The PDK used here is ASAP7 with modified .lib files: the timing, capacitance and power values were changed, while the .lef, .gds and wire RC files are unchanged. All results below are for the modified .lib, and differ from what the original PDK gives.

`src/rtl/fifo_rd_pkg.sv`:
```
// ============================================================================
// Module   : fifo_rd_pkg
// Purpose  : Shared types and constants for the FIFO read-side stream adapter.
// Revision : 1.0 - initial release
// ============================================================================
`default_nettype none

package fifo_rd_pkg;

  typedef enum logic [1:0] {
    IDLE  = 2'd0,
    RUN   = 2'd1,
    DRAIN = 2'd2
  } rd_state_t;

  localparam int DEF_DATA_W = 8;
  localparam int CNT_W      = 32;

  // Index width for a table of 'depth' entries; a single entry still needs one bit.
  function automatic int idx_w(input int depth);
    return (depth > 1) ? $clog2(depth) : 1;
  endfunction

endpackage

`default_nettype wire

```
`src/rtl/fifo_rd_skid_buf.sv`:
```
// ============================================================================
// Module   : fifo_rd_skid_buf
// Purpose  : Power-of-two circular elastic buffer landing FIFO read data.
// Revision : 1.0 - initial release
// ============================================================================
`default_nettype none

module fifo_rd_skid_buf
  import fifo_rd_pkg::*;
#(
  parameter  int DATA_W = DEF_DATA_W,
  parameter  int DEPTH  = 4,
  localparam int PTR_W  = idx_w(DEPTH),
  localparam int CNT_BW = PTR_W + 1
) (
  input  logic              clk,
  input  logic              rst,
  input  logic              push,
  input  logic [DATA_W-1:0] push_data,
  input  logic              pop,
  output logic [DATA_W-1:0] head_data,
  output logic [CNT_BW-1:0] count
);

  logic [DATA_W-1:0] r_mem [DEPTH];
  logic [PTR_W-1:0]  r_wr_ptr;
  logic [PTR_W-1:0]  r_rd_ptr;
  logic [CNT_BW-1:0] r_count;
  logic              w_pop;

  // A pop against an empty buffer is ignored so the count can never underflow.
  assign w_pop = pop && (r_count != '0);

  always_ff @(posedge clk) begin
    if (rst) begin
      r_wr_ptr <= '0;
      r_rd_ptr <= '0;
      r_count  <= '0;
      for (int i = 0; i < DEPTH; i++) begin
        r_mem[i] <= '0;
      end
    end else begin
      if (push) begin
        r_mem[r_wr_ptr] <= push_data;
        r_wr_ptr        <= r_wr_ptr + PTR_W'(1);
      end
      if (w_pop) begin
        r_rd_ptr <= r_rd_ptr + PTR_W'(1);
      end
      case ({push, w_pop})
        2'b10:   r_count <= r_count + CNT_BW'(1);
        2'b01:   r_count <= r_count - CNT_BW'(1);
        default: r_count <= r_count;
      endcase
    end
  end

  assign head_data = r_mem[r_rd_ptr];
  assign count     = r_count;

  a_no_overflow : assert property (@(posedge clk) disable iff (rst)
    !(push && !w_pop && (r_count == CNT_BW'(DEPTH))));

endmodule

`default_nettype wire

```
`src/rtl/fifo_rd_stream_adapter.sv`:
```
// ============================================================================
// Module   : fifo_rd_stream_adapter
// Purpose  : Standard-mode FIFO read engine presenting words as a valid/ready
//            stream; optional delivered-word counter under FIFO_RD_CNT_EN.
// Revision : 1.0 - initial release
// ============================================================================
`default_nettype none

module fifo_rd_stream_adapter
  import fifo_rd_pkg::*;
#(
  parameter int DATA_W       = DEF_DATA_W,
  parameter int READ_LATENCY = 1,
  parameter int BUF_DEPTH    = 4
) (
  input  logic              rd_clk,
  input  logic              rst,
  input  logic              ena,
  input  logic              fifo_empty,
  input  logic [DATA_W-1:0] fifo_dout,
  output logic              fifo_rd_en,
  output logic [DATA_W-1:0] m_data,
  output logic              m_valid,
  input  logic              m_ready,
  output logic              busy,
  output logic [CNT_W-1:0]  rd_count
);

  localparam int c_cnt_w = idx_w(BUF_DEPTH) + 1;
  localparam int c_sum_w = c_cnt_w + 1;

  rd_state_t                 r_state;
  logic [READ_LATENCY-1:0]   r_vld_pipe;
  logic [c_cnt_w-1:0]        w_buf_count;
  logic [c_cnt_w-1:0]        w_inflight;
  logic [c_sum_w-1:0]        w_credit_sum;
  logic                      w_push;
  logic                      w_pop;

  // Words already requested count against buffer space so landing data always fits.
  always_comb begin
    w_inflight = '0;
    for (int i = 0; i < READ_LATENCY; i++) begin
      w_inflight = w_inflight + c_cnt_w'(r_vld_pipe[i]);
    end
  end

  assign w_credit_sum = {1'b0, w_buf_count} + {1'b0, w_inflight};
  assign fifo_rd_en   = (r_state == RUN) && !fifo_empty
                        && (w_credit_sum < c_sum_w'(BUF_DEPTH));

  generate
    if (READ_LATENCY == 1) begin : g_lat_one
      always_ff @(posedge rd_clk) begin
        if (rst) begin
          r_vld_pipe <= '0;
        end else begin
          r_vld_pipe <= fifo_rd_en;
        end
      end
    end else begin : g_lat_multi
      always_ff @(posedge rd_clk) begin
        if (rst) begin
          r_vld_pipe <= '0;
        end else begin
          r_vld_pipe <= {r_vld_pipe[READ_LATENCY-2:0], fifo_rd_en};
        end
      end
    end
  endgenerate

  assign w_push = r_vld_pipe[READ_LATENCY-1];

  always_ff @(posedge rd_clk) begin
    if (rst) begin
      r_state <= IDLE;
    end else begin
      case (r_state)
        IDLE:    if (ena) r_state <= RUN;
        RUN:     if (!ena) r_state <= DRAIN;
        DRAIN: begin
          if (ena) begin
            r_state <= RUN;
          end else if ((w_inflight == '0) && (w_buf_count == '0)) begin
            r_state <= IDLE;
          end
        end
        default: r_state <= IDLE;
      endcase
    end
  end

  assign busy = (r_state != IDLE);

  fifo_rd_skid_buf #(
    .DATA_W (DATA_W),
    .DEPTH  (BUF_DEPTH)
  ) u_skid_buf (
    .clk       (rd_clk),
    .rst       (rst),
    .push      (w_push),
    .push_data (fifo_dout),
    .pop       (w_pop),
    .head_data (m_data),
    .count     (w_buf_count)
  );

  assign m_valid = (w_buf_count != '0);
  assign w_pop   = m_valid && m_ready;

`ifdef FIFO_RD_CNT_EN
  logic [CNT_W-1:0] r_rd_count;

  always_ff @(posedge rd_clk) begin
    if (rst) begin
      r_rd_count <= '0;
    end else if (w_pop) begin
      r_rd_count <= r_rd_count + CNT_W'(1);
    end
  end

  assign rd_count = r_rd_count;
`else
  assign rd_count = '0;
`endif

  a_no_underflow : assert property (@(posedge rd_clk) disable iff (rst)
    !(fifo_rd_en && fifo_empty));

endmodule

`default_nettype wire

```
`config.mk`:
```
export PLATFORM = asap7
export DESIGN_NAME = fifo_rd_stream_adapter
export DESIGN_NICKNAME = d
export VERILOG_FILES = /design/src/rtl/fifo_rd_pkg.sv /design/src/rtl/fifo_rd_skid_buf.sv /design/src/rtl/fifo_rd_stream_adapter.sv
export SDC_FILE = /design/constraint.sdc
export NUM_CORES = 1
export LEC_CHECK = 0
export ABC_AREA = 1
export BUFFER_PORTS_ARGS = -buffer_cell BUFx2_ASAP7_75t_R
export CORE_MARGIN = 1.2
export CORE_UTILIZATION = 43
export CORNER = TC
export DETAILED_ROUTE_END_ITERATION = 10
export MAX_ROUTING_LAYER = M5
export PLACE_DENSITY = 0.72
export SYNTH_ARGS = -nofsm -noshare
export SYNTH_HDL_FRONTEND = slang
export SYNTH_HIERARCHICAL = 1
export SYNTH_MINIMUM_KEEP_SIZE = 0
export SYNTH_SLANG_ARGS = --single-unit
export TC_NLDM_LIB_FILES = /design/modified/asap7sc7p5t_AO_RVT_TT_nldm_211120.lib /design/modified/asap7sc7p5t_INVBUF_RVT_TT_nldm_220122.lib /design/modified/asap7sc7p5t_OA_RVT_TT_nldm_211120.lib /design/modified/asap7sc7p5t_SIMPLE_RVT_TT_nldm_211120.lib /design/modified/asap7sc7p5t_SEQ_RVT_TT_nldm_220123.lib
```
`constraint.sdc`:
```
# times in ps, capacitances in fF
create_clock -name rd_clk -period 1143 [get_ports rd_clk]
set_clock_uncertainty 20 [all_clocks]
set_input_delay 171.45 -clock rd_clk [delete_from_list [all_inputs] [get_ports rd_clk]]
set_output_delay 171.45 -clock rd_clk [all_outputs]
set_load 10 [all_outputs]
```
`asap7_excerpts/config.mk`:
```
# Excerpt of asap7/config.mk
# A value set with ?= is a default, which the design's own settings replace.
export DONT_USE_CELLS          = *x1p*_ASAP7* *xp*_ASAP7*
export DONT_USE_CELLS          += SDF* ICG*
export MIN_ROUTING_LAYER       ?= M2
export MIN_CLK_ROUTING_LAYER   ?= M4
export MAX_ROUTING_LAYER       ?= M7
```
`asap7_excerpts/tech.lef`:
```
# Excerpt of asap7/lef/asap7_tech_1x_201209.lef
LAYER M1
  TYPE ROUTING ;
  DIRECTION VERTICAL ;
  PITCH 0.036 ;
  WIDTH 0.018 ;
END M1
LAYER M2
  TYPE ROUTING ;
  DIRECTION HORIZONTAL ;
  WIDTH 0.018 ;
  PITCH 0.045 0.036 ;
END M2
LAYER M3
  TYPE ROUTING ;
  DIRECTION VERTICAL ;
  PITCH 0.036 ;
  WIDTH 0.018 ;
END M3
LAYER M4
  TYPE ROUTING ;
  DIRECTION HORIZONTAL ;
  PITCH 0.048 ;
  WIDTH 0.024 ;
END M4
LAYER M5
  TYPE ROUTING ;
  DIRECTION VERTICAL ;
  PITCH 0.048 ;
  WIDTH 0.024 ;
END M5
LAYER M6
  TYPE ROUTING ;
  DIRECTION HORIZONTAL ;
  PITCH 0.064 ;
  WIDTH 0.032 ;
END M6
LAYER M7
  TYPE ROUTING ;
  DIRECTION VERTICAL ;
  PITCH 0.064 ;
  WIDTH 0.032 ;
  TYPE ROUTING ;
  DIRECTION VERTICAL ;
END M7
# Excerpt of asap7/lef/asap7sc7p5t_28_R_1x_220121a.lef
SITE asap7sc7p5t
  CLASS CORE ;
  SIZE 0.054 BY 0.270 ;
END asap7sc7p5t
```
`asap7_excerpts/setRC.tcl`:
```
# Excerpt of asap7/setRC.tcl
# kohm/um and fF/um, for estimates until the routed wires are extracted.
set_layer_rc -layer M2 -resistance 4.62311E-02 -capacitance 1.84542E-01
set_layer_rc -layer M3 -resistance 3.63251E-02 -capacitance 1.53955E-01
set_layer_rc -layer M4 -resistance 2.03083E-02 -capacitance 1.89434E-01
set_layer_rc -layer M5 -resistance 1.93005E-02 -capacitance 1.71593E-01
set_layer_rc -layer M6 -resistance 1.18619E-02 -capacitance 1.76146E-01
set_layer_rc -layer M7 -resistance 1.25311E-02 -capacitance 1.47030E-01
set_wire_rc -signal -resistance 3.23151E-02 -capacitance 1.73323E-01
set_wire_rc -clock -resistance 5.13971E-02 -capacitance 1.44549E-01
```
`asap7_excerpts/modified/cells.lib`:
```
/* modified .lib (not the original values) */
/* An excerpt, not the whole library; the values are the modified ones that the flow read. It holds,
   for a selection of cell families, the type with the most instances after synthesis of the first
   run. It also covers part of the worst setup path after synthesis of the first run. Delay tables
   are given for some arcs of that path, cut to the rows and columns near its slews and loads. Where
   several tables fit an arc's edges, the slowest sets its delay; tables that set no delay on this
   path are left out. Further tables are examples, with their first few index points only. Units and
   nominal conditions, the same in each file, are given once. Other cells, attributes and tables are
   omitted. */
/* /design/modified/asap7sc7p5t_AO_RVT_TT_nldm_211120.lib (modified) */
library (asap7sc7p5t_AO_RVT_TT_nldm_211120) {
  delay_model : table_lookup;
  capacitive_load_unit (1,ff);
  leakage_power_unit : "1pW";
  time_unit : "1ps";
  voltage_unit : "1V";
  input_threshold_pct_fall : 50;
  input_threshold_pct_rise : 50;
  nom_voltage : 0.7;
  output_threshold_pct_fall : 50;
  output_threshold_pct_rise : 50;
  slew_lower_threshold_pct_fall : 10;
  slew_lower_threshold_pct_rise : 10;
  slew_upper_threshold_pct_fall : 90;
  slew_upper_threshold_pct_rise : 90;
  lu_table_template (delay_template_7x7_x1) {
    variable_1 : input_net_transition;
    variable_2 : total_output_net_capacitance;
  }
  power_lut_template (power_template_7x7_x1) {
    variable_1 : input_transition_time;
    variable_2 : total_output_net_capacitance;
  }
  cell (AO22x1_ASAP7_75t_R) {
    area : 0.13122;
    leakage_power () {
      value : 78.966;
    }
    pin (Y) {
      direction : output;
      function : "(A1 * A2) + (B1 * B2)";
      timing () {
        related_pin : "A1";
        timing_sense : positive_unate;
        timing_type : combinational;
        when : "(A2 * !B1 * B2)";
        cell_rise (delay_template_7x7_x1) {
          index_1 ("10, 20, 40");
          index_2 ("2.88, 5.76, 11.52, 23.04");
          values ( \
            "32.7589, 44.6128, 67.723, 113.657", \
            "35.1125, 46.9734, 70.0865, 116.025", \
            "39.3085, 51.2015, 74.3378, 120.278" \
          );
        }
      }
      internal_power () {
        related_pin : "B2";
        when : "(!A1 * !A2 * B1)";
        rise_power (power_template_7x7_x1) {
          index_1 ("5, 10, 20");
          index_2 ("0.72, 1.44");
          values ( \
            "0.102712, 0.106921", \
            "0.0999108, 0.103691", \
            "0.0951773, 0.0976653" \
          );
        }
      }
    }
    pin (A1) {
      direction : input;
      capacitance : 0.537532;
    }
    pin (A2) {
      direction : input;
      capacitance : 0.588349;
    }
    pin (B1) {
      direction : input;
      capacitance : 0.571582;
    }
    pin (B2) {
      direction : input;
      capacitance : 0.609756;
    }
  }
}
/* /design/modified/asap7sc7p5t_INVBUF_RVT_TT_nldm_220122.lib (modified) */
library (asap7sc7p5t_INVBUF_RVT_TT_nldm_211120) {
  lu_table_template (delay_template_7x7_x1) {
    variable_1 : input_net_transition;
    variable_2 : total_output_net_capacitance;
  }
  power_lut_template (power_template_7x7_x1) {
    variable_1 : input_transition_time;
    variable_2 : total_output_net_capacitance;
  }
  cell (BUFx2_ASAP7_75t_R) {
    area : 0.0729;
    leakage_power () {
      value : 76.3986;
    }
    pin (Y) {
      direction : output;
      function : "A";
      timing () {
        related_pin : "A";
        timing_sense : positive_unate;
        timing_type : combinational;
        cell_rise (delay_template_7x7_x1) {
          index_1 ("20, 40, 80");
          index_2 ("5.76, 11.52");
          values ( \
            "48.5641, 66.2814", \
            "57.1693, 74.9624", \
            "68.7071, 86.5959" \
          );
        }
      }
      internal_power () {
        related_pin : "A";
        rise_power (power_template_7x7_x1) {
          index_1 ("5, 10");
          index_2 ("1.44, 2.88, 5.76");
          values ( \
            "0.175531, 0.183925, 0.191505", \
            "0.171849, 0.179547, 0.188131" \
          );
        }
      }
    }
    pin (A) {
      direction : input;
      capacitance : 0.667849;
    }
  }
  cell (INVx1_ASAP7_75t_R) {
    area : 0.04374;
    leakage_power () {
      value : 23.0215;
    }
    pin (Y) {
      direction : output;
      function : "!A";
      timing () {
        related_pin : "A";
        timing_sense : negative_unate;
        timing_type : combinational;
        cell_rise (delay_template_7x7_x1) {
          index_1 ("5, 10");
          index_2 ("0.72, 1.44, 2.88");
          values ( \
            "6.69994, 9.54601, 15.1082", \
            "8.43838, 11.2674, 16.7935" \
          );
        }
      }
    }
    pin (A) {
      direction : input;
      capacitance : 0.880298;
    }
  }
}
/* /design/modified/asap7sc7p5t_OA_RVT_TT_nldm_211120.lib (modified) */
library (asap7sc7p5t_OA_RVT_TT_nldm_211120) {
  lu_table_template (delay_template_7x7_x1) {
    variable_1 : input_net_transition;
    variable_2 : total_output_net_capacitance;
  }
  cell (OA21x2_ASAP7_75t_R) {
    area : 0.10206;
    leakage_power () {
      value : 168.931;
    }
    pin (Y) {
      direction : output;
      function : "(A1 * B) + (A2 * B)";
      timing () {
        related_pin : "A2";
        timing_sense : positive_unate;
        timing_type : combinational;
        cell_rise (delay_template_7x7_x1) {
          index_1 ("20, 40, 80, 160");
          index_2 ("1.44, 2.88");
          values ( \
            "35.6157, 40.8802", \
            "43.2502, 48.5869", \
            "53.2811, 58.6584", \
            "66.7376, 72.414" \
          );
        }
      }
    }
    pin (A1) {
      direction : input;
      capacitance : 0.698902;
    }
    pin (A2) {
      direction : input;
      capacitance : 0.736963;
    }
    pin (B) {
      direction : input;
      capacitance : 0.721544;
    }
  }
}
/* /design/modified/asap7sc7p5t_SIMPLE_RVT_TT_nldm_211120.lib (modified) */
library (asap7sc7p5t_SIMPLE_RVT_TT_nldm_211120) {
  lu_table_template (delay_template_7x7_x1) {
    variable_1 : input_net_transition;
    variable_2 : total_output_net_capacitance;
  }
  cell (AND3x1_ASAP7_75t_R) {
    area : 0.08748;
    leakage_power () {
      value : 66.5016;
    }
    pin (Y) {
      direction : output;
      function : "(A * B * C)";
      timing () {
        related_pin : "A";
        timing_sense : positive_unate;
        timing_type : combinational;
        cell_rise (delay_template_7x7_x1) {
          index_1 ("5, 10, 20");
          index_2 ("0.72, 1.44");
          values ( \
            "20.808, 24.4013", \
            "22.039, 25.6773", \
            "24.7618, 28.2955" \
          );
        }
      }
    }
    pin (A) {
      direction : input;
      capacitance : 0.572062;
    }
    pin (B) {
      direction : input;
      capacitance : 0.536425;
    }
    pin (C) {
      direction : input;
      capacitance : 0.535721;
    }
  }
  cell (NAND2x1_ASAP7_75t_R) {
    area : 0.08748;
    leakage_power () {
      value : 61.1278;
    }
    pin (Y) {
      direction : output;
      function : "(!A) + (!B)";
      timing () {
        related_pin : "A";
        timing_sense : negative_unate;
        timing_type : combinational;
        cell_rise (delay_template_7x7_x1) {
          index_1 ("5, 10");
          index_2 ("0.72, 1.44, 2.88");
          values ( \
            "14.2166, 18.2776, 26.1982", \
            "16.5667, 20.761, 28.6552" \
          );
        }
      }
    }
    pin (A) {
      direction : input;
      capacitance : 0.980281;
    }
    pin (B) {
      direction : input;
      capacitance : 0.980428;
    }
  }
  cell (NOR2x1_ASAP7_75t_R) {
    area : 0.08748;
    leakage_power () {
      value : 55.8027;
    }
    pin (Y) {
      direction : output;
      function : "(!A * !B)";
      timing () {
        related_pin : "A";
        timing_sense : negative_unate;
        timing_type : combinational;
        cell_rise (delay_template_7x7_x1) {
          index_1 ("5, 10");
          index_2 ("0.72, 1.44");
          values ( \
            "10.7305, 13.9744", \
            "12.469, 15.7384" \
          );
        }
      }
    }
    pin (A) {
      direction : input;
      capacitance : 1.41192;
    }
    pin (B) {
      direction : input;
      capacitance : 1.43422;
    }
  }
  cell (OR2x6_ASAP7_75t_R) {
    area : 0.17496;
    leakage_power () {
      value : 291.497;
    }
    pin (Y) {
      direction : output;
      function : "(A) + (B)";
      timing () {
        related_pin : "A";
        timing_sense : positive_unate;
        timing_type : combinational;
        cell_rise (delay_template_7x7_x1) {
          index_1 ("5, 10");
          index_2 ("2.88, 5.76, 11.52");
          values ( \
            "27.2799, 31.0959, 37.5522", \
            "29.6236, 33.4326, 39.8776" \
          );
        }
      }
    }
    pin (A) {
      direction : input;
      capacitance : 1.34212;
    }
    pin (B) {
      direction : input;
      capacitance : 1.32385;
    }
  }
  cell (TIELOx1_ASAP7_75t_R) {
    area : 0.04374;
    leakage_power () {
      value : 1.17547;
    }
    pin (L) {
      direction : output;
      function : "0";
    }
  }
}
/* /design/modified/asap7sc7p5t_SEQ_RVT_TT_nldm_220123.lib (modified) */
library (asap7sc7p5t_SEQ_RVT_TT_nldm_220123) {
  lu_table_template (delay_template_7x7) {
    variable_1 : input_net_transition;
    variable_2 : total_output_net_capacitance;
  }
  power_lut_template (passive_power_template_7x1) {
    variable_1 : input_transition_time;
  }
  cell (DFFHQNx1_ASAP7_75t_R) {
    area : 0.2916;
    leakage_power () {
      value : 119.463;
    }
    pin (QN) {
      direction : output;
      function : "IQN";
      timing () {
        related_pin : "CLK";
        timing_sense : non_unate;
        timing_type : rising_edge;
        cell_rise (delay_template_7x7) {
          index_1 ("5, 10, 20");
          index_2 ("2.88, 5.76");
          values ( \
            "72.2308, 88.333", \
            "74.3276, 90.4277", \
            "78.2708, 94.3721" \
          );
        }
      }
    }
    pin (CLK) {
      direction : input;
      capacitance : 0.507968;
      internal_power () {
        when : "(!D * !QN)";
        fall_power (passive_power_template_7x1) {
          index_1 ("5, 10");
          values ( \
            "0.424639, 0.4221" \
          );
        }
      }
    }
    pin (D) {
      direction : input;
      capacitance : 0.59794;
    }
    ff (IQN,IQNN) {
      clocked_on : "CLK";
      next_state : "!D";
    }
  }
}
```
The following results are with the modified .lib, not the original.
Word level (Yosys, flattened, before mapping). Memories as Yosys holds them, arrays and structs flattened. A register that Yosys moved wholly into a read port is not among the register bits. Index checks and enable logic that the tools add are counted.

Bits in registers: 10. Bits in writable memories: 32. Input port bits: 13. Output and inout port bits: 43. Memories: 1.

Memories: u_skid_buf.r_mem (depth 4, bits a word 8, rd ports 1, clocked after Yosys merged registers in 1, write ports 4, line fifo_rd_skid_buf.sv:25) `logic [DATA_W-1:0] r_mem [DEPTH];`.

$add $sub $neg: 5. $lt $le $gt $ge: 1. Equality and inequality tests: 7. Multiplexer cells: 16. Reduce and logical (&&, ||, !) cells: 14.

Operator list (count): 2-bit 2-to-1 mux (7); 8-bit 2-to-1 mux (1); 8-bit OR reduction (1); 3-bit logical NOT (2); 1-bit 2-to-1 mux (6); 2-bit one-hot mux with 3 select lines (1); 3-bit one-hot mux with 2 select lines (1); 1-bit logical AND (5); 2-bit by 1-bit adder with 2-bit output (second input constant) (2); 3-bit by 1-bit adder with 4-bit output (1); 2-bit by 1-bit == test with 1-bit output (second input constant) (2); 2-bit == test (second input constant) (2); 4-bit by 3-bit < comparator with 1-bit output (second input constant) (1); 2-bit != test (second input constant) (2); 2-bit nonzero test (2); 3-bit by 1-bit adder with 3-bit output (second input constant) (1); 3-bit != test (second input constant) (1); 3-bit AND reduction (1); 3-bit nonzero test (1); 3-bit by 1-bit subtractor with 3-bit output (second input constant) (1); 2-bit logical NOT (1); 1-bit logical NOT (1).

Logic depth before layout (Yosys ltp). Gate-level depths: netlist of the first run.

Word-level depth: 5. Gate-level depth with buffers: 14. Mapped depth without buffers: 12.

By module. Netlist of the first run, hierarchy kept.

By module, submodules not included: fifo_rd_skid_buf (instances 1, cells each 214, area an instance 28.635 µm², sequential area each 11.956 µm²); fifo_rd_stream_adapter (instances 1, cells each 60, area an instance 5.293 µm², sequential area each 0.875 µm²).

Worst setup path before layout of the first run. No wires, ideal clock.

Path type: register -> output. Start: register with a tool-made name. End: output port m_data[1]. Arrival time: 258.6 ps. Required time: 951.6 ps. Path slack: 693.0 ps. Cell stages (with the launch flop): 4. Path buffers: 1. Cells stage by stage: DFFHQNx1 BUFx2 OA21x2 AO22x1.

RTL lines: end: declaration (line fifo_rd_stream_adapter.sv:22) `output logic [DATA_W-1:0] m_data,`.

The excerpt's cells in the synthesized netlist of the first run.
Cells by type: INVx1 (count 49, area 2.143 µm²); DFFHQNx1 (count 44, area 12.830 µm²); BUFx2 (count 36, area 2.624 µm²); AO22x1 (count 18, area 2.362 µm²); NOR2x1 (count 14, area 1.225 µm²); NAND2x1 (count 13, area 1.137 µm²); AND3x1 (count 11, area 0.962 µm²); OA21x2 (count 9, area 0.919 µm²); OR2x6 (count 2, area 0.350 µm²); TIELOx1 (count 1, area 0.044 µm²); types not in the excerpt (17) (count 77, area 9.331 µm²); total (count 274, area 33.928 µm²).

Cell delays on the worst setup path before layout of the first run. No wires, ideal clock.

Path type: register -> output. Launch clock arrival: 0.0 ps.

Arc by arc: DFFHQNx1 (timing arc CLK->QN, transitions rise->rise, slew at the input 0.0 ps, fanout 5, load 3.48 fF, arc delay 73.5 ps, output arrival 73.5 ps); BUFx2 (timing arc A->Y, transitions rise->rise, slew at the input 50.9 ps, fanout 10, load 10.15 fF, arc delay 73.9 ps, output arrival 147.3 ps); OA21x2 (timing arc A2->Y, transitions rise->rise, slew at the input 74.4 ps, fanout 1, load 0.54 fF, arc delay 48.5 ps, output arrival 195.9 ps); AO22x1 (timing arc A1->Y, transitions rise->rise, slew at the input 14.7 ps, fanout 1, load 10.00 fF, arc delay 62.7 ps, output arrival 258.6 ps).

Arrival time: 258.6 ps. Required time: 951.6 ps. Path slack: 693.0 ps.

The following results are with the modified .lib, not the original.
==> results of run 1 <==
[path summary, 6_finish.rpt]
kind / startpoint / endpoint / slack [ps] / cells past startpoint
setup / recovery: register / m_data[6] / 509 / 3
hold / removal: u_skid_buf/r_mem[0][7]$_SDFFCE_PN0P_ / u_skid_buf/r_mem[0][7]$_SDFFCE_PN0P_ / 54 / 2
setup reg to reg: u_skid_buf/count[2]$_SDFFE_PP0P_ / u_skid_buf/count[1]$_SDFFE_PP0P_ / 704 / 12
hold reg to reg: u_skid_buf/r_mem[0][7]$_SDFFCE_PN0P_ / u_skid_buf/r_mem[0][7]$_SDFFCE_PN0P_ / 54 / 2
[logic make-up after synthesis]
| family | share of synthesized area |
|---|---|
| AO/OA/AOI/OAI | 0.252 |
| flip-flops | 0.378 |
| buffers and inverters | 0.190 |
| AND/OR/NAND/NOR | 0.179 |
| other | 0.00129 |
[power breakdown]
group	internal [mW]	total, mW	switching, mW
registers	0.0341	0.0349	0.000858
clock network	0.00824	0.0249	0.0166
logic	0.00279	0.0157	0.0129
total	0.0451	0.0756	0.0304
[flip-flops by register name, summed over array words and instances (netlist names), named ones only]
signal / flops
u_skid_buf/r_mem: 32
u_skid_buf/count: 3
r_state: 2
u_skid_buf/r_rd_ptr: 2
u_skid_buf/r_wr_ptr: 2
r_vld_pipe: 1
[placed cells by master, fill, tap and decap left out, drive strengths merged]
| master | n |
|---|---|
| INV | 55 |
| DFFHQN | 44 |
| AO22 | 34 |
| TIELO | 32 |
| BUF | 29 |
| AO21 | 15 |
| NAND2 | 15 |
| AND3 | 15 |
| NOR2 | 14 |
| AND2 | 12 |
| OA21 | 9 |
| AOI21 | 8 |
| AO32 | 3 |
| OAI21 | 3 |
| NAND3 | 2 |
| OR2 | 2 |
| OR3 | 1 |
[worst reg2reg max path: cells and delay by family (launching register included)]
family / cells / stage delay, ps
AOI/OAI and AO/OA: 2 / 84
DFF: 1 / 104
buffers and inverters: 5 / 90
and+or+nand+nor: 5 / 129
[cell type report]
class / instances / area, um^2 / area share
clock inverter: 2 / 0.146 / 0.00410
tap: 64 / 1.87 / 0.0524
timing repair buffer: 23 / 1.68 / 0.0471
inverter: 53 / 2.49 / 0.0701
multi-input combinational: 133 / 14.6 / 0.411
sequential: 44 / 12.8 / 0.361
tie: 32 / 1.40 / 0.0393
clock buffer: 6 / 0.539 / 0.0152
[stage by stage]
step	total power, mW	hold WS [ps]	cell area [um^2]	setup WS, ps
detailed placement	0.0521	56.0	34.9	630
floorplan	0.0524	54.3	35.3	693
global placement	0.0521	55.9	34.9	632
finish	0.0756	53.6	35.6	509
global route	0.0778	54.8	35.6	494
CTS	0.0759	53.9	35.6	514
[per-layer routing]
metal  vias to the layer above  part of all wire  GRT usage
M1                         858                 -          -
M2                        1057              0.43      0.124
M3                         103              0.44     0.0969
M4                          34             0.064     0.0173
M5                           0             0.066     0.0236
M6                           0                 0          -
M7                           -                 0          -
==> metrics.yaml, run 1 <==
remaining_drc_errors: 0
fin_util: 0.468
n_antenna_cell: 0
postCtsHoldBufs: 0
avgViaCountPerCell: 5.75
start_util: 0.446
grt_pass1_vias: 1966
numCtsBuffers: 5
design.core.area_um2: 76.0
synth_seq_cells: 44
stdcell_count: 357
drt-total-wl_um: 533
cts_setup_buffers: 0
async_flop_share: 0
yosys.area.top_type: "DFFHQNx1"
vias: 2052
min_period_over_period: 0.554
setup.worst_path.class: "reg2out"
wl_m4_um: 34
crit_chain: "OA21x2 > AO22x1 > BUFx2"
die_y_um: 11.3
synth_top_area_frac: 0.378
cp_num_buf_inv: 1
cts_resized: 0
root_buffer: "BUFx2"
synthFlopType: "DFFHQNx1"
h-tree-depth: 2
yosys-top-cells-count: "INVx1 (49), DFFHQNx1 (44), BUFx2 (36)"
nNetsFinal: 305
setup_viol: 0
synth_area_um2: 33.9
worstPathArrival_ps: 442
status: "finished clean"
wl_m3_um: 232
drtPass1Iterations: 2
drt_iter0_markers: 42
ir_drop_v: 0.000482
ys_warn_count: 33
synth.most_common_cell: "INVx1"
p_leak_nw: 19.4
tns_ps: 0
area_delta_synth_final_pct: 4.90
cp-end-kind: "primary output"
fmax_mhz: 1580
ioPinCount: 56
dp_cells: 349
p_per_area_nw_per_um2: 2120
post_drt_wl_per_cell_um: 1.49
routabilityCongestion: 0.588
grt_pass1_wl_um: 876
track_usage: 0.0695
grt_start_max_net_pins: 33
clk_pin_slew_ps: 71
yosysSeqAreaShare: 0.378
clockBufferDepth: 2
m2_length_um: 231
post_route_cells_drive_above_1_share: 0.276
insertion_delay_ps: 93
die_area_um2: 127
cp_slowest_stage_delay_ps: 167
cts_tree: "done"
rsz0062_at_grt: "false"
syn_inst: 274
hold_violations: 0
ys_types: 27
worstSetupStartpointType: "register"
hp-class: "reg2reg"
die_x_um: 11.3
netlist_top_cells_area: "DFFHQNx1 (38%), BUFx2 (7.7%), AO22x1 (7.0%)"
crit_path_top_delay_cell: "DFFHQNx2"
cts.sinks: 44
port_buffers: 23
critPathMaxFanout: 32
grt_overflow_total: 0
min_period_ps: 634
avgSynthCellArea_um2: 0.124
dp_hpwl_um: 396
worstMarginPinSlew_ps: 221
cap_violations: 0
crit_required_ps: 952
num_rows: 32
drtAntennaViolNets: 0
slew_viol_final: 0
fillers: 423
slew_headroom: 0.310
cp_top_family: "flip-flops"
Note: power is estimated with default switching activity, not from simulation.
==> run 2, diff against run 1 <==
Clock period 1143 ps to 640 ps, I/O delays scaled along.
The following results are with the modified .lib, not the original.
==> run 2 against run 1 <==
Net effect: hold slack got worse by 40 ps; clock power is 77% higher; critical path depth stayed put; power up 79%; largest cell class unchanged; die area unchanged; sequential share of layout area is 0.65 points lower; via count fell by 0.15%; critical path type unchanged; highest routed layer unchanged.
==> metrics.yaml, run 2 (synthesis gave the netlist of run 1 again) <==
mostFrequentLayoutCells: "INVx1 (49), DFFHQNx1 (43), BUFx2 (37), TIELOx1 (32), AO22x1 (18)"  # was INVx1 (49), DFFHQNx1 (43), TIELOx1 (32), BUFx2 (28), AO22x1 (18)
start_util: 0.446  # unchanged
grt_start_max_net_pins: 33  # unchanged
avgViaCountPerCell: 5.60  # was 5.75
wl_m4_um: 33  # was 34 um
switching_share: 0.401  # was 0.403
cp_top_family: "flip-flops"  # unchanged
worstPathArrival_ps: 442  # about the same
design_area_um2: 36.2  # was 35.6 um^2
clockBufferDepth: 2  # unchanged
fillers: 404  # was 423
numCtsBuffers: 5  # unchanged
cts_resized: 0  # unchanged
fin_util: 0.477  # was 0.468
n_antenna_cell: 0  # unchanged
rsz0062_at_grt: "false"  # unchanged
p_leak_nw: 19.8  # was 19.4 nW
grt_pass1_vias: 1947  # was 1966
drt_iter0_markers: 54  # was 42
pwr-share-comb: 0.214  # was 0.208
die_x_um: 11.3  # unchanged
slew_viol_final: 0  # unchanged
remaining_drc_errors: 0  # unchanged
grt.m4_usage: 0.0177  # was 0.0173
drtAntennaViolNets: 0  # unchanged
critPathMaxFanout: 32  # unchanged
power_mw: 0.136  # was 0.0756 mW
status: "finished clean"  # unchanged
min_period_ps: 558
setup_viol: 0  # unchanged
track_usage: 0.0696  # was 0.0695
drtPass1Iterations: 3  # was 2
ir_drop_v: 0.000773  # was 0.000482 V
area_delta_synth_final_pct: 6.83  # was 4.90%
cp-end-kind: "primary output"  # unchanged
final_common_cell: "INVx1"  # unchanged
place_area_um2: 34.9  # unchanged
cap_violations: 0  # unchanged
slew_headroom: 0.314  # was 0.310
dp_hpwl_um: 396  # about the same
r2r_slack_ps: 205  # was 704 ps
drt-total-wl_um: 534  # was 533 um
die_area_um2: 127  # unchanged
m2_length_um: 237  # was 231 um
wl_m3_um: 228  # was 232 um
tns_ps: 0  # unchanged
clk_pin_slew_ps: 66  # was 71 ps
cp_num_buf_inv: 1  # unchanged
crit_path_top_delay_cell: "DFFHQNx2"  # unchanged
cts_tree: "done"  # unchanged
h-tree-depth: 2  # unchanged
crit_required_ps: 524  # was 952 ps
insertion_delay_ps: 95  # was 93 ps
root_buffer: "BUFx2"  # unchanged
crit_chain: "OA21x2 > AO22x1 > BUFx2"  # unchanged
setup.worst_path.class: "reg2out"  # unchanged
grt_pass1_wl_um: 867  # was 876 um
p_int_mw: 0.0812  # was 0.0451 mW
p_switching_mw: 0.0543  # was 0.0304 mW
hold_violations: 0  # unchanged
setup_slack_ps: 82.2  # was 509 ps
cts.sinks: 44  # unchanged
design.core.area_um2: 76.0  # unchanged
largest_register_ffs: 32  # unchanged
min_period_over_period: 0.872
p_per_area_nw_per_um2: 3740  # was 2120 nW/um^2
busiest_layer: "M2"  # unchanged
p_seq_frac: 0.460  # was 0.462
vias: 2049  # was 2052
die_y_um: 11.3  # unchanged
dpl_worst_slack_ps: 201  # was 630 ps
clkPwrFrac: 0.326  # was 0.329
fmax_mhz: 1790
hp-class: "in2reg"  # was reg2reg
m3_usage: 0.0964  # was 0.0969
port_buffers: 23  # unchanged
postCtsHoldBufs: 5  # was 0
routabilityCongestion: 0.588  # about the same
num_rows: 32  # unchanged
worstSetupStartpointType: "register"  # unchanged
cp_slowest_stage_delay_ps: 168  # was 167 ps
use_m2: 0.123  # was 0.124
post_drt_wl_per_cell_um: 1.46  # was 1.49 um
ioPinCount: 56  # unchanged
nNetsFinal: 314  # was 305
worstMarginPinSlew_ps: 220  # was 221 ps
grt_overflow_total: 0  # unchanged
largest_register: "u_skid_buf/r_mem"  # unchanged
post_route_cells_drive_above_1_share: 0.298  # was 0.276
cts_setup_buffers: 0  # unchanged
[run 2: area by class of cell]
type	instances	area [um^2]	area share
tap	64	1.87	0.0515
inverter	53	2.49	0.0688
clock inverter	2	0.146	0.00402
sequential	44	12.8	0.354
clock buffer	6	0.539	0.0149
tie	32	1.40	0.0386
timing repair buffer	32	2.33	0.0644
multi-input combinational	133	14.6	0.403
[run 2: power by group through the flow]
stage	sequential (mW)	clock [mW]	combinational [mW]
after floorplan	0.0643	0	0.0293
after global placement	0.0650	0	0.0280
after detailed placement	0.0650	0	0.0280
after CTS	0.0624	0.0451	0.0286
after global routing	0.0625	0.0471	0.0301
final	0.0624	0.0441	0.0290
[run 2: final timing paths]
path                            cells past startpoint                              endpoint                            startpoint
worst max-delay path                                3                             m_data[6]                              register
worst max register to register                     12      u_skid_buf/count[1]$_SDFFE_PP0P_      u_skid_buf/count[2]$_SDFFE_PP0P_
worst min-delay path                                4                 r_vld_pipe$_SDFF_PP0_                            fifo_empty
worst min register to register                      2  u_skid_buf/r_mem[0][7]$_SDFFCE_PN0P_  u_skid_buf/r_mem[0][7]$_SDFFCE_PN0P_
[run 2: metal layers]
layer	vias to the layer above	part of all wire
M2	1046	0.44
M6	0	0
M3	90	0.43
M7	-	0
M5	0	0.066
M4	37	0.062
M1	876	-
[run 2: tightest hold or removal path, stage by stage]
cell	delay (ps)
BUFx2	21
NOR2x1	11
AND2x4	18
AND3x2	14
[run 2: stage by stage]
step,hold WS [ps],instances
after CTS,0.395,362
after global routing,6.38,366
after global placement,55.9,349
after floorplan,54.3,305
after detailed placement,55.9,349
final,13.5,366
==> run 3, diff against run 2 <==
Settings changed: PLACE_DENSITY 0.72 to 0.64.
The following results are with the modified .lib, not the original.
==> run 3 against run 2 <==
Net effect: hold slack worse by 3.1 ps; combinational power about the same; global-route usage is 0.44 points higher; critical path type unchanged.
==> metrics.yaml, run 3 (synthesis gave the netlist of run 1 again) <==
postCtsHoldBufs: 5  # unchanged
drt-total-wl_um: 570  # was 534 um
status: "finished clean"  # unchanged
hold_violations: 0  # unchanged
root_buffer: "BUFx2"  # unchanged
h-tree-depth: 2  # unchanged
die_area_um2: 127  # unchanged
cp_num_buf_inv: 1  # unchanged
grt_start_max_net_pins: 33  # unchanged
track_usage: 0.0740  # was 0.0696
port_buffers: 23  # unchanged
n_antenna_cell: 0  # unchanged
cts_setup_buffers: 0  # unchanged
ioPinCount: 56  # unchanged
slew_viol_final: 0  # unchanged
worstPathArrival_ps: 445  # was 442 ps
rsz0062_at_grt: "false"  # unchanged
clockBufferDepth: 2  # unchanged
power_mw: 0.162  # was 0.136 mW
r2r_slack_ps: 206  # was 205 ps
largest_register_ffs: 32  # unchanged
insertion_delay_ps: 97  # was 95 ps
grt_overflow_total: 0  # unchanged
slew_headroom: 0.306  # was 0.314
num_rows: 32  # unchanged
drtAntennaViolNets: 0  # unchanged
die_y_um: 11.3  # unchanged
avgViaCountPerCell: 5.74  # was 5.60
p_per_area_nw_per_um2: 4390  # was 3740 nW/um^2
cts_tree: "done"  # unchanged
p_leak_nw: 20.4  # was 19.8 nW
post_route_cells_drive_above_1_share: 0.298  # unchanged
numCtsBuffers: 5  # unchanged
cp_slowest_stage_delay_ps: 167  # was 168 ps
final_common_cell: "INVx1"  # unchanged
critPathMaxFanout: 32  # unchanged
grt_pass1_wl_um: 926  # was 867 um
nNetsFinal: 314  # unchanged
cts.sinks: 44  # unchanged
largest_register: "u_skid_buf/r_mem"  # unchanged
die_x_um: 11.3  # unchanged
mostFrequentLayoutCells: "INVx1 (49), DFFHQNx1 (43), BUFx2 (37), TIELOx1 (32), AO22x1 (18)"  # unchanged
vias: 2100  # was 2049
min_period_over_period: 0.877  # was 0.872
ir_drop_v: 0.00133  # was 0.000773 V
path_depth: 3  # unchanged
worstMarginPinSlew_ps: 222  # was 220 ps
setup.worst_path.class: "reg2out"  # unchanged
whs_path_depth: 4  # unchanged
crit_path_top_delay_cell: "DFFHQNx2"  # unchanged
min_period_ps: 561  # was 558 ps
ff2ff_path_depth: 12  # unchanged
clk_pin_slew_ps: 70  # was 66 ps
drtPass1Iterations: 2  # was 3
cap_violations: 0  # unchanged
remaining_drc_errors: 0  # unchanged
crit_chain: "OA21x2 > AO22x1 > BUFx2"  # unchanged
setup_viol: 0  # unchanged
hp-class: "in2reg"  # unchanged
dp_hpwl_um: 425  # was 396 um
hold_path_end: "r_vld_pipe$_SDFF_PP0_"  # unchanged
fmax_mhz: 1780  # was 1790 MHz
grt_pass1_vias: 2061  # was 1947
drt_iter0_markers: 16  # was 54
start_util: 0.446  # unchanged
cts_resized: 0  # unchanged
worstHoldStart: "fifo_empty"  # unchanged
tns_ps: 0  # unchanged
timing.rr.end: "u_skid_buf/count[1]$_SDFFE_PP0P_"  # unchanged
worstSetupStartpointType: "register"  # unchanged
post_drt_wl_per_cell_um: 1.56  # was 1.46 um
cp_top_family: "flip-flops"  # unchanged
area_delta_synth_final_pct: 8.64  # was 6.83%
stdcell_count: 366  # unchanged
design.core.area_um2: 76.0  # unchanged
routabilityCongestion: 0.584  # was 0.588
fillers: 436  # was 404
crit_required_ps: 524  # about the same
r2r_start: "u_skid_buf/count[0]$_SDFFE_PP0P_"  # was u_skid_buf/count[2]$_SDFFE_PP0P_
dp_cells: 349  # unchanged
cp-end-kind: "primary output"  # unchanged
## run 3: changes by cell type in the layout (fill, tap and decap cells not counted)
cell,previous run,this run
INVx3,2,0
INVx2,1,2
BUFx24,0,2
BUFx8,1,0
## run 3: worst reg2reg max path, stage by stage (launching register included)
cell and delay (ps):
DFFHQNx1 116, INVx1 29, INVx1 13, AND3x2 33, INVx2 10, AND2x2 18, INVx1 15, AO21x1 57
NAND2x2 36, AOI21x1 28, INVx1 14, NAND2x1 15, AND2x2 24
## run 3: worst max-delay path by stage
stage,from,endpoint,slack [ps]
floorplan,u_skid_buf/count[2]$_SDFFE_PP0P_,u_skid_buf/count[1]$_SDFFE_PP0P_,219
global placement,register,m_data[5],204
detailed placement,register,m_data[6],202
CTS,register,m_data[6],85
global route,register,m_data[6],65
finish,register,m_data[6],79
## run 3: final cells by class
type / instances / area, um^2 / share of cell area
well taps: 64 / 1.87 / 0.0506
multi-input cells: 133 / 14.6 / 0.397
clock buffers: 7 / 1.24 / 0.0336
repair buffers: 32 / 2.33 / 0.0633
clock inverters: 1 / 0.0583 / 0.00158
tie cells: 32 / 1.40 / 0.0380
flip-flops and latches: 44 / 12.8 / 0.348
inverters: 53 / 2.49 / 0.0676
## run 3: metrics by stage
| stage | cell area (um^2) | hold WS, ps | worst slack, ps | utilization |
|---|---|---|---|---|
| after floorplan | 35.3 | 54.3 | 219 | - |
| after CTS | 36.6 | 0.915 | 85.2 | 0.481 |
| after global placement | 34.9 | 55.7 | 204 | 0.459 |
| after detailed placement | 34.9 | 55.9 | 202 | 0.459 |
| final | 36.9 | 10.4 | 78.6 | 0.485 |
| after global routing | 36.9 | 5.76 | 64.8 | 0.485 |
## run 3: routing by layer
layer | vias to the layer above | global-route usage | routed length, um
M1 | 876 | - | -
M2 | 1088 | 0.125 | 238
M3 | 94 | 0.108 | 253
M4 | 42 | 0.0196 | 38
M5 | 0 | 0.0259 | 39
M6 | 0 | - | 0
M7 | - | - | 0
## run 3: power by group
part	internal, mW	leakage (nW)	switching (mW)
Sequential	0.0608	5.05	0.00154
Combinational	0.00568	14.3	0.0235
Clock	0.0398	1.02	0.0306
